This run uses the ASAP7 PDK with modified .lib files. The gates' delay, capacitance and power values were changed, so the results differ from those of the original ASAP7. The other PDK files (.lef, .gds, wire RC) are unchanged.

$ cat config.mk
export PLATFORM = asap7
export DESIGN_NAME = mash_div_ctrl
export DESIGN_NICKNAME = d
export VERILOG_FILES = /design/src/rtl/mash_div_ctrl.sv
export SDC_FILE = /design/constraint.sdc
export NUM_CORES = 1
export LEC_CHECK = 0
export BC_NLDM_LIB_FILES = /design/modified/asap7sc7p5t_AO_RVT_FF_nldm_211120.lib /design/modified/asap7sc7p5t_INVBUF_RVT_FF_nldm_220122.lib /design/modified/asap7sc7p5t_OA_RVT_FF_nldm_211120.lib /design/modified/asap7sc7p5t_SIMPLE_RVT_FF_nldm_211120.lib /design/modified/asap7sc7p5t_SEQ_RVT_FF_nldm_220123.lib
export CORE_MARGIN = 1.2
export CORE_UTILIZATION = 57
export CORNER = BC
export DETAILED_ROUTE_END_ITERATION = 10
export DONT_BUFFER_PORTS = 1
export GPL_TIMING_DRIVEN = 0
export HOLD_SLACK_MARGIN = 6.0
export PLACE_DENSITY = 0.78
export SLEW_MARGIN = 5
export SYNTH_ARGS = -nofsm -noshare
export SYNTH_HDL_FRONTEND = slang
export SYNTH_SLANG_ARGS = --single-unit
$ cat constraint.sdc
# times in ps, capacitances in fF
create_clock -name clk -period 296 [get_ports clk]
set_input_delay 14.8 -clock clk [delete_from_list [all_inputs] [get_ports clk]]
set_output_delay 14.8 -clock clk [all_outputs]
set_load 2 [all_outputs]
$ cat src/rtl/mash_div_ctrl.sv
// Fractional-N divide controller: counts n_int + y cycles per period, pulses div_o at the
// end of each period and strobes the MASH modulator to advance on every load.
module mash_div_ctrl #(
  parameter int unsigned NW      = 8,
  parameter int unsigned MIN_DIV = 2
) (
  input  logic          clk,
  input  logic          rst_n,
  input  logic          en_i,
  input  logic [NW-1:0] n_int_i,
  input  logic [3:0]    y_i,
  input  logic          clr_i,
  output logic          div_o,
  output logic          mash_ce_o,
  output logic [NW:0]   ratio_o,
  output logic          clamp_o
);

  typedef enum logic {StIdle, StRun} state_e;

  localparam logic signed [NW+1:0] MinDivS = $signed((NW+2)'(MIN_DIV));
  localparam logic [NW:0]          MinDivU = (NW+1)'(MIN_DIV);

  state_e             state_q, state_d;
  logic [NW:0]        cnt_q, cnt_d;
  logic [NW:0]        ratio_q, ratio_d;
  logic               clamp_q, clamp_d;
  logic signed [NW+1:0] d_raw;
  logic [NW:0]        d_val;
  logic               below_min;
  logic               term;
  logic               load;

  // Two guard bits: one for the sign of y, one so n_int + 7 cannot overflow.
  assign d_raw     = $signed({2'b00, n_int_i}) + $signed({{(NW-2){y_i[3]}}, y_i});
  assign below_min = d_raw < MinDivS;
  assign d_val     = below_min ? MinDivU : d_raw[NW:0];

  assign term = (state_q == StRun) && (cnt_q == '0);
  assign load = en_i && ((state_q == StIdle) || term);

  assign div_o     = term;
  // Gated by rst_n so the strobe is silent while reset holds the counter.
  assign mash_ce_o = load && rst_n;
  assign ratio_o   = ratio_q;
  assign clamp_o   = clamp_q;

  always_comb begin
    state_d = state_q;
    cnt_d   = cnt_q;
    ratio_d = ratio_q;
    clamp_d = clamp_q;
    if (load) begin
      state_d = StRun;
      cnt_d   = d_val - (NW+1)'(1);
      ratio_d = d_val;
    end else if (state_q == StRun) begin
      if (term) begin
        state_d = StIdle;
      end else begin
        cnt_d = cnt_q - (NW+1)'(1);
      end
    end
    if (clr_i) begin
      clamp_d = 1'b0;
    end
    if (load && below_min) begin
      clamp_d = 1'b1;
    end
  end

  always_ff @(posedge clk or negedge rst_n) begin
    if (!rst_n) begin
      state_q <= StIdle;
      cnt_q   <= '0;
      ratio_q <= '0;
      clamp_q <= 1'b0;
    end else begin
      state_q <= state_d;
      cnt_q   <= cnt_d;
      ratio_q <= ratio_d;
      clamp_q <= clamp_d;
    end
  end

endmodule

$ cat asap7_excerpts/config.mk
# From asap7/config.mk (excerpt)
# A value set with ?= is a default, which the design's own settings replace.
export DONT_USE_CELLS          = *x1p*_ASAP7* *xp*_ASAP7*
export DONT_USE_CELLS          += SDF* ICG*
export PLACE_DENSITY ?= 0.60
export MIN_ROUTING_LAYER       ?= M2
export MIN_CLK_ROUTING_LAYER   ?= M4
export MAX_ROUTING_LAYER       ?= M7
$ cat asap7_excerpts/tech.lef
# From asap7/lef/asap7_tech_1x_201209.lef (excerpt)
LAYER M2
  TYPE ROUTING ;
  DIRECTION HORIZONTAL ;
  WIDTH 0.018 ;
  PITCH 0.045 0.036 ;
END M2
LAYER M3
  TYPE ROUTING ;
  DIRECTION VERTICAL ;
  PITCH 0.036 ;
  WIDTH 0.018 ;
END M3
LAYER M4
  TYPE ROUTING ;
  DIRECTION HORIZONTAL ;
  PITCH 0.048 ;
  WIDTH 0.024 ;
END M4
LAYER M5
  TYPE ROUTING ;
  DIRECTION VERTICAL ;
  PITCH 0.048 ;
  WIDTH 0.024 ;
END M5
LAYER M6
  TYPE ROUTING ;
  DIRECTION HORIZONTAL ;
  PITCH 0.064 ;
  WIDTH 0.032 ;
END M6
LAYER M7
  TYPE ROUTING ;
  DIRECTION VERTICAL ;
  PITCH 0.064 ;
  WIDTH 0.032 ;
  TYPE ROUTING ;
  DIRECTION VERTICAL ;
END M7
# From asap7/lef/asap7sc7p5t_28_R_1x_220121a.lef (excerpt)
SITE asap7sc7p5t
  CLASS CORE ;
  SIZE 0.054 BY 0.270 ;
END asap7sc7p5t
$ cat asap7_excerpts/setRC.tcl
# From asap7/setRC.tcl (excerpt)
# kohm/um and fF/um, for estimates until the routed wires are extracted.
set_layer_rc -layer M2 -resistance 4.62311E-02 -capacitance 1.84542E-01
set_layer_rc -layer M3 -resistance 3.63251E-02 -capacitance 1.53955E-01
set_layer_rc -layer M4 -resistance 2.03083E-02 -capacitance 1.89434E-01
set_layer_rc -layer M5 -resistance 1.93005E-02 -capacitance 1.71593E-01
set_layer_rc -layer M6 -resistance 1.18619E-02 -capacitance 1.76146E-01
set_layer_rc -layer M7 -resistance 1.25311E-02 -capacitance 1.47030E-01
set_wire_rc -signal -resistance 3.23151E-02 -capacitance 1.73323E-01
set_wire_rc -clock -resistance 5.13971E-02 -capacitance 1.44549E-01
$ cat asap7_excerpts/modified/cells.lib
/* Modified .lib (not the original ASAP7 values) */
/* Excerpt of the modified library that the flow read. Cells: for some kinds of gate, the type with
   the most total area after synthesis. It also covers part of the worst setup path after synthesis.
   Some of that path's arcs have their delay table, with only the index points near the path's slews
   and loads. Of an arc's conditions, only those that set its delay on the path are kept. The other
   tables are samples, cut to their first index points. All files have the units and conditions of
   the first. Everything else is left out. */
/* /design/modified/asap7sc7p5t_AO_RVT_FF_nldm_211120.lib (modified) */
library (asap7sc7p5t_AO_RVT_FF_nldm_211120) {
  delay_model : table_lookup;
  capacitive_load_unit (1,ff);
  leakage_power_unit : "1pW";
  time_unit : "1ps";
  voltage_unit : "1V";
  nom_voltage : 0.77;
  lu_table_template (delay_template_7x7_x1) {
    variable_1 : input_net_transition;
    variable_2 : total_output_net_capacitance;
  }
  cell (AO21x1_ASAP7_75t_R) {
    area : 0.08748;
    leakage_power () {
      value : 132.044;
    }
    pin (Y) {
      direction : output;
      function : "(A1 * A2) + (B)";
      timing () {
        related_pin : "A1";
        timing_sense : positive_unate;
        timing_type : combinational;
        cell_fall (delay_template_7x7_x1) {
          index_1 ("10, 20");
          index_2 ("0.72, 1.44, 2.88");
          values ( \
            "14.8046, 16.8564, 20.417", \
            "17.5083, 19.5769, 23.1442" \
          );
        }
      }
    }
    pin (A1) {
      direction : input;
      capacitance : 0.514607;
    }
    pin (A2) {
      direction : input;
      capacitance : 0.526364;
    }
    pin (B) {
      direction : input;
      capacitance : 0.526604;
    }
  }
}
/* /design/modified/asap7sc7p5t_INVBUF_RVT_FF_nldm_220122.lib (modified) */
library (asap7sc7p5t_INVBUF_RVT_FF_nldm_211120) {
  lu_table_template (delay_template_7x7_x1) {
    variable_1 : input_net_transition;
    variable_2 : total_output_net_capacitance;
  }
  cell (BUFx2_ASAP7_75t_R) {
    area : 0.0729;
    leakage_power () {
      value : 207.879;
    }
    pin (Y) {
      direction : output;
      function : "A";
    }
    pin (A) {
      direction : input;
      capacitance : 0.605894;
    }
  }
  cell (BUFx6f_ASAP7_75t_R) {
    area : 0.1458;
    pin (Y) {
      direction : output;
      function : "A";
      timing () {
        related_pin : "A";
        timing_sense : positive_unate;
        timing_type : combinational;
        cell_fall (delay_template_7x7_x1) {
          index_1 ("10, 20");
          index_2 ("2.88, 5.76");
          values ( \
            "20.5823, 23.0755", \
            "25.3185, 27.8504" \
          );
        }
      }
    }
    pin (A) {
      direction : input;
      capacitance : 1.39982;
    }
  }
  cell (INVx1_ASAP7_75t_R) {
    area : 0.04374;
    leakage_power () {
      value : 75.6696;
    }
    pin (Y) {
      direction : output;
      function : "!A";
      timing () {
        related_pin : "A";
        timing_sense : negative_unate;
        timing_type : combinational;
        cell_rise (delay_template_7x7_x1) {
          index_1 ("5, 10, 20");
          index_2 ("1.44, 2.88, 5.76");
          values ( \
            "9.66353, 14.8765, 25.1584", \
            "11.9305, 17.12, 27.4554", \
            "15.7143, 21.861, 32.2019" \
          );
        }
      }
    }
    pin (A) {
      direction : input;
      capacitance : 0.711065;
    }
  }
}
/* /design/modified/asap7sc7p5t_OA_RVT_FF_nldm_211120.lib (modified) */
library (asap7sc7p5t_OA_RVT_FF_nldm_211120) {
  lu_table_template (delay_template_7x7_x1) {
    variable_1 : input_net_transition;
    variable_2 : total_output_net_capacitance;
  }
  power_lut_template (power_template_7x7_x1) {
    variable_1 : input_transition_time;
    variable_2 : total_output_net_capacitance;
  }
  cell (OAI21x1_ASAP7_75t_R) {
    area : 0.11664;
    leakage_power () {
      value : 118.131;
    }
    pin (Y) {
      direction : output;
      function : "(!A1 * !A2) + (!B)";
      timing () {
        related_pin : "A1";
        timing_sense : negative_unate;
        timing_type : combinational;
        cell_rise (delay_template_7x7_x1) {
          index_1 ("5, 10, 20");
          index_2 ("0.72, 1.44, 2.88");
          values ( \
            "6.25176, 7.82283, 10.8625", \
            "7.48621, 9.03263, 12.0816", \
            "9.54636, 11.4591, 14.7251" \
          );
        }
      }
      internal_power () {
        related_pin : "B";
        when : "(!A1 * A2)";
        rise_power (power_template_7x7_x1) {
          index_1 ("5, 10");
          index_2 ("0.72, 1.44, 2.88");
          values ( \
            "0.300382, 0.30619, 0.314268", \
            "0.293423, 0.296928, 0.304333" \
          );
        }
      }
    }
    pin (A1) {
      direction : input;
      capacitance : 1.15247;
    }
    pin (A2) {
      direction : input;
      capacitance : 1.0034;
    }
    pin (B) {
      direction : input;
      capacitance : 1.28237;
    }
  }
}
/* /design/modified/asap7sc7p5t_SIMPLE_RVT_FF_nldm_211120.lib (modified) */
library (asap7sc7p5t_SIMPLE_RVT_FF_nldm_250407) {
  lu_table_template (delay_template_7x7) {
    variable_1 : input_net_transition;
    variable_2 : total_output_net_capacitance;
  }
  power_lut_template (power_template_7x7) {
    variable_1 : input_transition_time;
    variable_2 : total_output_net_capacitance;
  }
  cell (AND2x2_ASAP7_75t_R) {
    area : 0.08748;
    cell_leakage_power : 134.343;
    leakage_power () {
      value : 134.343;
    }
    pin (Y) {
      direction : output;
      function : "(A * B)";
    }
    pin (A) {
      direction : input;
      capacitance : 0.52594;
    }
    pin (B) {
      direction : input;
      capacitance : 0.53662;
    }
  }
  cell (AND4x2_ASAP7_75t_R) {
    area : 0.11664;
    pin (Y) {
      direction : output;
      function : "(A * B * C * D)";
      timing () {
        related_pin : "D";
        timing_sense : positive_unate;
        timing_type : combinational;
        cell_fall (delay_template_7x7) {
          index_1 ("10, 20");
          index_2 ("1.44, 2.88");
          values ( \
            "18.7671, 21.4322", \
            "22.7969, 25.4431" \
          );
        }
      }
    }
    pin (A) {
      direction : input;
      capacitance : 0.610869;
    }
    pin (B) {
      direction : input;
      capacitance : 0.570687;
    }
    pin (C) {
      direction : input;
      capacitance : 0.568571;
    }
    pin (D) {
      direction : input;
      capacitance : 0.585061;
    }
  }
  cell (FAx1_ASAP7_75t_R) {
    area : 0.20412;
    cell_leakage_power : 168.699;
    leakage_power () {
      value : 168.699;
    }
    pin (CON) {
      direction : output;
      function : "(!A * !B) + (!A * !CI) + (!B * !CI)";
      timing () {
        related_pin : "B";
        timing_sense : negative_unate;
        timing_type : combinational;
        when : "(A * !CI)";
        cell_fall (delay_template_7x7) {
          index_1 ("10, 20, 40");
          index_2 ("0.72, 1.44, 2.88");
          values ( \
            "13.7005, 16.7927, 22.766", \
            "16.6277, 19.745, 25.7718", \
            "20.8153, 24.8477, 31.7642" \
          );
        }
      }
    }
    pin (SN) {
      direction : output;
      function : "(A * B * !CI) + (A * !B * CI) + (!A * B * CI) + (!A * !B * !CI)";
    }
    pin (A) {
      direction : input;
      capacitance : 1.4303;
    }
    pin (B) {
      direction : input;
      capacitance : 1.56939;
    }
    pin (CI) {
      direction : input;
      capacitance : 1.1559;
    }
  }
  cell (NAND2x1_ASAP7_75t_R) {
    area : 0.08748;
    cell_leakage_power : 119.027;
    leakage_power () {
      value : 119.027;
    }
    pin (Y) {
      direction : output;
      function : "(!A) + (!B)";
      timing () {
        related_pin : "A";
        timing_sense : negative_unate;
        timing_type : combinational;
        cell_rise (delay_template_7x7) {
          index_1 ("5, 10");
          index_2 ("0.72, 1.44");
          values ( \
            "9.07328, 11.4159", \
            "10.991, 13.3476" \
          );
        }
      }
    }
    pin (A) {
      direction : input;
      capacitance : 0.766076;
    }
    pin (B) {
      direction : input;
      capacitance : 0.76719;
    }
  }
  cell (NOR2x1_ASAP7_75t_R) {
    area : 0.08748;
    cell_leakage_power : 108.26;
    leakage_power () {
      value : 108.26;
    }
    pin (Y) {
      direction : output;
      function : "(!A * !B)";
      timing () {
        related_pin : "A";
        timing_sense : negative_unate;
        timing_type : combinational;
        cell_rise (delay_template_7x7) {
          index_1 ("5, 10, 20");
          index_2 ("0.72, 1.44");
          values ( \
            "8.51189, 10.8817", \
            "10.0408, 12.4863", \
            "12.0106, 14.9263" \
          );
        }
      }
    }
    pin (A) {
      direction : input;
      capacitance : 1.14391;
    }
    pin (B) {
      direction : input;
      capacitance : 1.1594;
    }
  }
  cell (OR3x1_ASAP7_75t_R) {
    area : 0.08748;
    cell_leakage_power : 99.0171;
    leakage_power () {
      value : 99.0171;
    }
    pin (Y) {
      direction : output;
      function : "(A) + (B) + (C)";
    }
    pin (A) {
      direction : input;
      capacitance : 0.549104;
    }
    pin (B) {
      direction : input;
      capacitance : 0.515077;
    }
    pin (C) {
      direction : input;
      capacitance : 0.542865;
    }
  }
  cell (OR4x1_ASAP7_75t_R) {
    area : 0.10206;
    pin (Y) {
      direction : output;
      function : "(A) + (B) + (C) + (D)";
      timing () {
        related_pin : "B";
        timing_sense : positive_unate;
        timing_type : combinational;
        cell_fall (delay_template_7x7) {
          index_1 ("5, 10, 20, 40");
          index_2 ("1.44, 2.88");
          values ( \
            "29.8151, 35.0811", \
            "30.8687, 36.1338", \
            "33.2578, 38.5254", \
            "37.6947, 43.042" \
          );
        }
      }
    }
    pin (A) {
      direction : input;
      capacitance : 0.551821;
    }
    pin (B) {
      direction : input;
      capacitance : 0.515462;
    }
    pin (C) {
      direction : input;
      capacitance : 0.514361;
    }
    pin (D) {
      direction : input;
      capacitance : 0.529572;
    }
  }
  cell (TIEHIx1_ASAP7_75t_R) {
    area : 0.04374;
    cell_leakage_power : 1.45294;
    leakage_power () {
      value : 1.45294;
    }
    pin (H) {
      direction : output;
      function : "1";
    }
  }
  cell (XNOR2x2_ASAP7_75t_R) {
    area : 0.16038;
    cell_leakage_power : 213.024;
    leakage_power () {
      value : 213.024;
    }
    pin (Y) {
      direction : output;
      function : "(A * B) + (!A * !B)";
      timing () {
        related_pin : "A";
        timing_sense : non_unate;
        timing_type : combinational;
        cell_rise (delay_template_7x7) {
          index_1 ("5, 10, 20");
          index_2 ("1.44, 2.88, 5.76");
          values ( \
            "20.7353, 23.0027, 27.0735", \
            "21.8907, 24.1635, 28.2302", \
            "23.9129, 26.1828, 30.26" \
          );
        }
      }
      internal_power () {
        related_pin : "B";
        rise_power (power_template_7x7) {
          index_1 ("5, 10");
          index_2 ("1.44, 2.88, 5.76");
          values ( \
            "1.29407, 1.31449, 1.33183", \
            "1.28171, 1.30091, 1.3193" \
          );
        }
      }
    }
    pin (A) {
      direction : input;
      capacitance : 0.76839;
    }
    pin (B) {
      direction : input;
      capacitance : 0.720181;
    }
  }
}
/* /design/modified/asap7sc7p5t_SEQ_RVT_FF_nldm_220123.lib (modified) */
library (asap7sc7p5t_SEQ_RVT_FF_nldm_220123) {
  lu_table_template (delay_template_7x7) {
    variable_1 : input_net_transition;
    variable_2 : total_output_net_capacitance;
  }
  power_lut_template (passive_power_template_7x1) {
    variable_1 : input_transition_time;
  }
  cell (DFFASRHQNx1_ASAP7_75t_R) {
    area : 0.37908;
    leakage_power () {
      value : 320.327;
    }
    pin (QN) {
      direction : output;
      function : "IQN";
      timing () {
        related_pin : "CLK";
        timing_sense : non_unate;
        timing_type : rising_edge;
        cell_rise (delay_template_7x7) {
          index_1 ("5, 10, 20");
          index_2 ("0.72, 1.44");
          values ( \
            "48.7659, 53.4281", \
            "50.7659, 55.4413", \
            "54.3402, 59.0161" \
          );
        }
      }
    }
    pin (CLK) {
      direction : input;
      capacitance : 0.417616;
      internal_power () {
        when : "(!D * !RESETN * !SETN * !QN)";
        rise_power (passive_power_template_7x1) {
          index_1 ("5, 10");
          values ( \
            "0.337845, 0.332957" \
          );
        }
      }
    }
    pin (D) {
      direction : input;
      capacitance : 0.517446;
    }
    pin (RESETN) {
      direction : input;
      capacitance : 0.666414;
    }
    pin (SETN) {
      direction : input;
      capacitance : 0.966502;
    }
    ff (IQN,IQNN) {
      clear : "!SETN";
      clocked_on : "CLK";
      next_state : "!D";
      preset : "!RESETN";
    }
  }
}
Results with the modified .lib:
==> Use of the excerpt's cells after synthesis <==
{ "synth_cell_usage": {"columns": ["cell_type", "count", "area_um2"], "rows": [
  ["DFFASRHQNx1", 20, 7.582],
  ["XNOR2x2", 9, 1.443],
  ["OAI21x1", 10, 1.166],
  ["INVx1", 24, 1.050],
  ["AND2x2", 10, 0.875],
  ["NAND2x1", 10, 0.875],
  ["AO21x1", 9, 0.787],
  ["NOR2x1", 9, 0.787],
  ["OR3x1", 8, 0.700],
  ["OR4x1", 6, 0.612],
  ["BUFx2", 6, 0.437],
  ["BUFx6f", 2, 0.292],
  ["FAx1", 1, 0.204],
  ["AND4x2", 1, 0.117],
  ["TIEHIx1", 1, 0.044],
  ["types not in the excerpt (25)", 57, 7.071],
  ["total", 183, 24.042]
]} }

==> Cell delays on the worst setup path before layout <==
OpenSTA, ideal clock, no wires.
{ "synth_launch": {"path_kind": "input-to-reg", "port_arrival_ps": 14.8} }
{ "synth_arcs": {"columns": ["cell_type", "pins", "edges", "input_slew_ps", "load_cap_fF", "cell_delay_ps", "t_out_ps"], "rows": [
  ["INVx1", "A to Y", "fall to rise", 0.0, 1.57, 7.9, 22.7],
  ["FAx1", "B to CON", "rise to fall", 13.8, 1.41, 17.8, 40.4],
  ["MAJx2", "C to Y", "fall to fall", 24.3, 4.89, 29.9, 70.3],
  ["AND4x2", "D to Y", "fall to fall", 17.4, 1.65, 22.1, 92.5],
  ["OR3x1", "B to Y", "fall to fall", 9.1, 1.43, 25.3, 117.8],
  ["AO21x1", "A1 to Y", "fall to fall", 13.6, 0.47, 15.1, 132.9],
  ["OR5x1", "E to Y", "fall to fall", 5.8, 2.20, 42.0, 174.9],
  ["AO32x1", "A2 to Y", "fall to fall", 21.5, 1.40, 24.7, 199.6],
  ["BUFx6f", "A to Y", "fall to fall", 11.2, 4.95, 23.0, 222.6],
  ["OR4x1", "B to Y", "fall to fall", 11.8, 2.75, 36.1, 258.7],
  ["OR3x1", "C to Y", "fall to fall", 22.7, 0.95, 26.3, 285.0],
  ["AO31x2", "A3 to Y", "fall to fall", 11.0, 0.52, 14.1, 299.0]
]} }
{ "synth_path_end": {"arrival_time_ps": 299.0, "t_required_ps": 289.5, "slack_ps": -9.5} }

Results with the modified .lib:
==> impl_results.html <==
<table>
<tr><th>Metric</th><th>Value</th></tr>
<tr><th colspan="2">Layout</th></tr>
<tr><td>Final non-filler cell total</td><td>290</td></tr>
<tr><td>Area overhead of the layout relative to synthesis</td><td>22.86%</td></tr>
<tr><td>Multi-input combinational cell area</td><td>14.67 µm²</td></tr>
<tr><td>Ratio of cells with drive above 1 in the final layout</td><td>39.75%</td></tr>
<tr><td>Storage cell area</td><td>7.582 µm²</td></tr>
<tr><td>Count of inserted antenna diode cells</td><td>0</td></tr>
<tr><td>Layout filler cell count</td><td>192</td></tr>
<tr><td>Layout net count</td><td>262</td></tr>
<tr><th colspan="2">Synthesis</th></tr>
<tr><td>Synthesized instance count</td><td>183</td></tr>
<tr><td>Dominant cell by count in the synthesized netlist</td><td>INVx1_ASAP7_75t_R</td></tr>
<tr><td>Portion of the post-synthesis area used by sequential elements</td><td>31.53%</td></tr>
<tr><td>Area share of the largest cell type after synthesis</td><td>31.53%</td></tr>
<tr><td>Average footprint of a synthesized cell</td><td>0.1314 µm²</td></tr>
<tr><td>Async set-or-reset flop fraction in the synthesized netlist</td><td>100.0%</td></tr>
<tr><td>Synth Register Bits</td><td>20</td></tr>
<tr><td>Netlist cell types</td><td>40</td></tr>
<tr><td>Largest area contributor in the synthesized netlist</td><td>DFFASRHQNx1_ASAP7_75t_R</td></tr>
<tr><td>Most used flip-flop cell after synthesis</td><td>DFFASRHQNx1_ASAP7_75t_R</td></tr>
<tr><td>Yosys warning count</td><td>1</td></tr>
<tr><td>Synth cell count leaders</td><td>24 x INVx1_ASAP7_75t_R, 20 x DFFASRHQNx1_ASAP7_75t_R, 10 x AND2x2_ASAP7_75t_R, 10 x NAND2x1_ASAP7_75t_R, 10 x OAI21x1_ASAP7_75t_R</td></tr>
<tr><td>Top post-synthesis cells by area</td><td>DFFASRHQNx1_ASAP7_75t_R 32%, XNOR2x2_ASAP7_75t_R 6.0%, OAI21x1_ASAP7_75t_R 4.9%, INVx1_ASAP7_75t_R 4.4%, AND2x2_ASAP7_75t_R 3.6%</td></tr>
<tr><td>Area of the mapped netlist</td><td>24.04 µm²</td></tr>
<tr><th colspan="2">Detailed routing</th></tr>
<tr><td>Total M3 wirelength after detailed routing</td><td>275 µm</td></tr>
<tr><td>Pre-Repair DR Iteration Count</td><td>3</td></tr>
<tr><td>Number of vias in the routed layout</td><td>1888</td></tr>
<tr><td>M4 WL post-DR</td><td>53 µm</td></tr>
<tr><td>Number of routed nets with antenna violations</td><td>0</td></tr>
<tr><td>Number of DRC markers after the initial detailed-route iteration</td><td>43</td></tr>
<tr><td>Wirelength, routed</td><td>502 µm</td></tr>
<tr><td>DRC Markers</td><td>0</td></tr>
<tr><td>WL/cell</td><td>1.731 µm</td></tr>
<tr><td>M2 Routed Length</td><td>162 µm</td></tr>
<tr><td>Via count normalized by instance count</td><td>6.510</td></tr>
<tr><th colspan="2">Pwr</th></tr>
<tr><td>Static Leak</td><td>27.57 nW</td></tr>
<tr><td>Largest voltage drop on the vdd net</td><td>5.038 mV</td></tr>
<tr><td>Design Power</td><td>0.0005102 W</td></tr>
<tr><td>Power density relative to cell area</td><td>17270 nW/µm²</td></tr>
<tr><th colspan="2">Timing</th></tr>
<tr><td>Tightest Pin Transition</td><td>83.09 ps</td></tr>
<tr><td>Fraction of the cycle the final worst path needs</td><td>100.4%</td></tr>
<tr><td>Final hold vios</td><td>0</td></tr>
<tr><td>Number of max-slew violations in the final report</td><td>0</td></tr>
<tr><td>Setup repair after global routing missed its margin</td><td>true</td></tr>
<tr><td>Smallest setup slack after layout</td><td>-1.153 ps</td></tr>
<tr><td>Period minus WS final</td><td>297.2 ps</td></tr>
<tr><td>F_max</td><td>3.365 GHz</td></tr>
<tr><td>Slew Limit Headroom</td><td>74.03%</td></tr>
<tr><td>Maximum clock skew at final layout</td><td>4.029 ps</td></tr>
<tr><td>Final setup fails</td><td>2</td></tr>
<tr><th colspan="2">Global route</th></tr>
<tr><td>GR Overflow Total</td><td>0</td></tr>
<tr><td>Global-route wire length before repair</td><td>838 µm</td></tr>
<tr><td>Vias in the first global route</td><td>1885</td></tr>
<tr><td>Global-route usage over all layers</td><td>8.134%</td></tr>
<tr><td>Maximum number of pins on one net before global-route repair</td><td>21</td></tr>
<tr><th colspan="2">Setup path</th></tr>
<tr><td>Kind of critical path</td><td>reg -&gt; reg</td></tr>
<tr><td>Cell Chain, Critical Path</td><td>AND4x1 -&gt; AND4x2 -&gt; OAI21x1 -&gt; AND2x2 -&gt; AO221x1 -&gt; OR2x2 -&gt; OR4x1 -&gt; OR3x1 -&gt; AO31x2</td></tr>
<tr><td>Element type at the critical path start</td><td>flip-flop</td></tr>
<tr><td>Slowest CP cell</td><td>DFFASRHQNx1_ASAP7_75t_R</td></tr>
<tr><td>Maximum fanout along the worst path</td><td>7</td></tr>
<tr><td>Critical path data arrival time</td><td>350 ps</td></tr>
<tr><td>Biggest cell delay along the critical path</td><td>66 ps</td></tr>
<tr><td>Required arrival time at the worst endpoint</td><td>349 ps</td></tr>
<tr><td>Type of destination of the critical path</td><td>flip-flop</td></tr>
<tr><th colspan="2">Die</th></tr>
<tr><td>Die span in y</td><td>8.894 µm</td></tr>
<tr><td>Initial Util</td><td>60.25%</td></tr>
<tr><td>Floorplan core area</td><td>39.91 µm²</td></tr>
<tr><td>Number of top-level design ports</td><td>28</td></tr>
<tr><td>Die Outline Area</td><td>79.10 µm²</td></tr>
<tr><td>Number of standard-cell rows in the floorplan</td><td>23</td></tr>
<tr><td>Horizontal extent of the die</td><td>8.894 µm</td></tr>
<tr><th colspan="2">Hold path</th></tr>
<tr><td>Class of the tightest hold or removal check</td><td>in -&gt; async</td></tr>
<tr><th colspan="2">Run status</th></tr>
<tr><td>Violated checks</td><td>setup timing</td></tr>
<tr><td>Result of the run</td><td>finished with violations</td></tr>
<tr><th colspan="2">CTS</th></tr>
<tr><td>Number of sinks handled by clock tree synthesis</td><td>20</td></tr>
<tr><td>Source-to-sink clock delay at the later pin of the worst-skew pair</td><td>53 ps</td></tr>
<tr><td>Number of CTS-inserted buffers</td><td>3</td></tr>
<tr><td>Deepest level of the CTS H-tree</td><td>1</td></tr>
<tr><td>TritonCTS clock tree</td><td>built</td></tr>
<tr><td>Worst-path clk slew</td><td>34 ps</td></tr>
<tr><td>Root Buffer</td><td>BUFx2_ASAP7_75t_R</td></tr>
<tr><td>CTS max path bufs</td><td>2</td></tr>
<tr><th colspan="2">Run</th></tr>
<tr><td>Number of violations of the max-capacitance limit</td><td>0</td></tr>
<tr><th colspan="2">Placement</th></tr>
<tr><td>Post-detailed-placement half-perimeter wirelength</td><td>379.8 µm</td></tr>
<tr><td>Placer's final routability congestion estimate</td><td>0.4920</td></tr>
<tr><td>Placed Cells</td><td>248</td></tr>
<tr><td>Post-placement setup slack</td><td>-15.12 ps</td></tr>
<tr><td>Input/output buffers</td><td>0</td></tr>
</table>
==> path summary, 6_finish.rpt <==
path,start,end,slack (ps),cells past startpoint
setup / recovery,cnt_q[8]$_DFFE_PN0P_,cnt_q[7]$_DFFE_PN0P_,-1,9
hold / removal,rst_n,ratio_o[6]$_DFFE_PN0P_,6,3
setup reg to reg,cnt_q[8]$_DFFE_PN0P_,cnt_q[7]$_DFFE_PN0P_,-1,9
hold reg to reg,ratio_o[8]$_DFFE_PN0P_,ratio_o[8]$_DFFE_PN0P_,48,1
max in group asynchronous,rst_n,cnt_q[3]$_DFFE_PN0P_,266,3
min in group clk,en_i,cnt_q[7]$_DFFE_PN0P_,8,5
==> through the flow <==
| step | cell area (µm²) | TNS, ps | hold slack [ps] | util (%) |
|---|---|---|---|---|
| finish | 29.54 | -2.208 | 5.777 | 74.02 |
| CTS | 29.12 | 0 | 6.396 | 72.96 |
| global route | 29.54 | -19.09 | 6.306 | 74.02 |
| global placement | 26.30 | -47.83 | -7.240 | 65.91 |
| detailed placement | 26.30 | -68.06 | -7.253 | 65.91 |
| floorplan | 24.96 | 0 | -7.512 | - |
==> report_power, final <==
group	internal, W	switching (W)
combinational	0.000133	0.000134
sequential	0.000170	0.0000293
clock	0.0000161	0.0000279
total	0.000319	0.000192
==> worst max-delay path, delay by kind of cell (launching register included) <==
family / cells / cell delay, ps
AOI/OAI and AO/OA: 3 / 51
DFF: 1 / 66
and+or+nand+nor: 6 / 178
==> sequential cells by signal, summed over array words and instances, names as in the netlist <==
signal / cells
clamp_o: 1
cnt_q: 9
ratio_o: 9
state_q: 1
==> placed cells by master, fill, tap and decap left out, types with 2 or more instances in the layout <==
| cell | synthesis | final |
|---|---|---|
| BUFx2_ASAP7_75t_R | 6 | 40 |
| OR5x1_ASAP7_75t_R | 2 | 2 |
| OR3x1_ASAP7_75t_R | 8 | 8 |
| AND4x2_ASAP7_75t_R | 1 | 2 |
| OR2x2_ASAP7_75t_R | 6 | 6 |
| BUFx6f_ASAP7_75t_R | 2 | 2 |
| AO22x1_ASAP7_75t_R | 5 | 5 |
| OA22x2_ASAP7_75t_R | 2 | 2 |
| XNOR2x2_ASAP7_75t_R | 9 | 9 |
| AO32x1_ASAP7_75t_R | 5 | 4 |
| NOR2x1_ASAP7_75t_R | 9 | 9 |
| NOR3x1_ASAP7_75t_R | 2 | 2 |
| AND3x1_ASAP7_75t_R | 5 | 5 |
| TIEHIx1_ASAP7_75t_R | 1 | 20 |
| BUFx3_ASAP7_75t_R | 0 | 7 |
| AND4x1_ASAP7_75t_R | 5 | 4 |
| AND2x2_ASAP7_75t_R | 10 | 10 |
| AO221x1_ASAP7_75t_R | 2 | 2 |
| INVx1_ASAP7_75t_R | 24 | 22 |
| OR4x1_ASAP7_75t_R | 6 | 6 |
| AOI22x1_ASAP7_75t_R | 2 | 2 |
| AOI211x1_ASAP7_75t_R | 2 | 2 |
| INVx2_ASAP7_75t_R | 1 | 3 |
| AO21x1_ASAP7_75t_R | 9 | 9 |
| OA211x2_ASAP7_75t_R | 2 | 2 |
| OA21x2_ASAP7_75t_R | 4 | 4 |
| NAND2x1_ASAP7_75t_R | 10 | 9 |
| XOR2x2_ASAP7_75t_R | 2 | 2 |
| DFFASRHQNx1_ASAP7_75t_R | 20 | 20 |
| OAI21x1_ASAP7_75t_R | 10 | 10 |
==> logic make-up (layout without fill, tap and decap cells) <==
family | after synthesis | after routing | synth area share [%]
AO/OA/AOI/OAI | 47 | 47 | 23.95
flip-flops | 20 | 20 | 31.53
XOR/XNOR | 12 | 12 | 8.065
other | 1 | 20 | 0.1819
buffers and inverters | 33 | 75 | 7.641
AND/OR/NAND/NOR | 68 | 68 | 27.23
adder cells (fa/ha/maj) | 2 | 2 | 1.395
==> layout make-up <==
cell class,count,area share [%]
Tap cell,46,4.541
Clock buffer,4,1.135
Multi-Input combinational cell,129,49.65
Tie cell,20,2.961
Timing Repair Buffer,39,9.921
Inverter,25,3.850
Buffer,7,2.270
Sequential cell,20,25.67
==> per-layer routing <==
layer,GRT usage [%],share of wire [%],vias to the layer above
M1,-,-,738
M2,16.22,32,1023
M3,19.06,55,116
M4,1.943,11,11
M5,1.752,2.0,0
M6,0,0,0
M7,0,0,-
==> timing repair <==
item | CTS | global route
cloned | 0 | 0
endpoints found under the setup margin | 7 | 6
pin swaps | 2 | 3
endpoints found under the hold margin | 40 | 3
hold buffers | 30 | 3
setup buffers | 4 | 2
resized for setup | 4 | 2
Note: power is estimated with default switching activity, not from simulation.
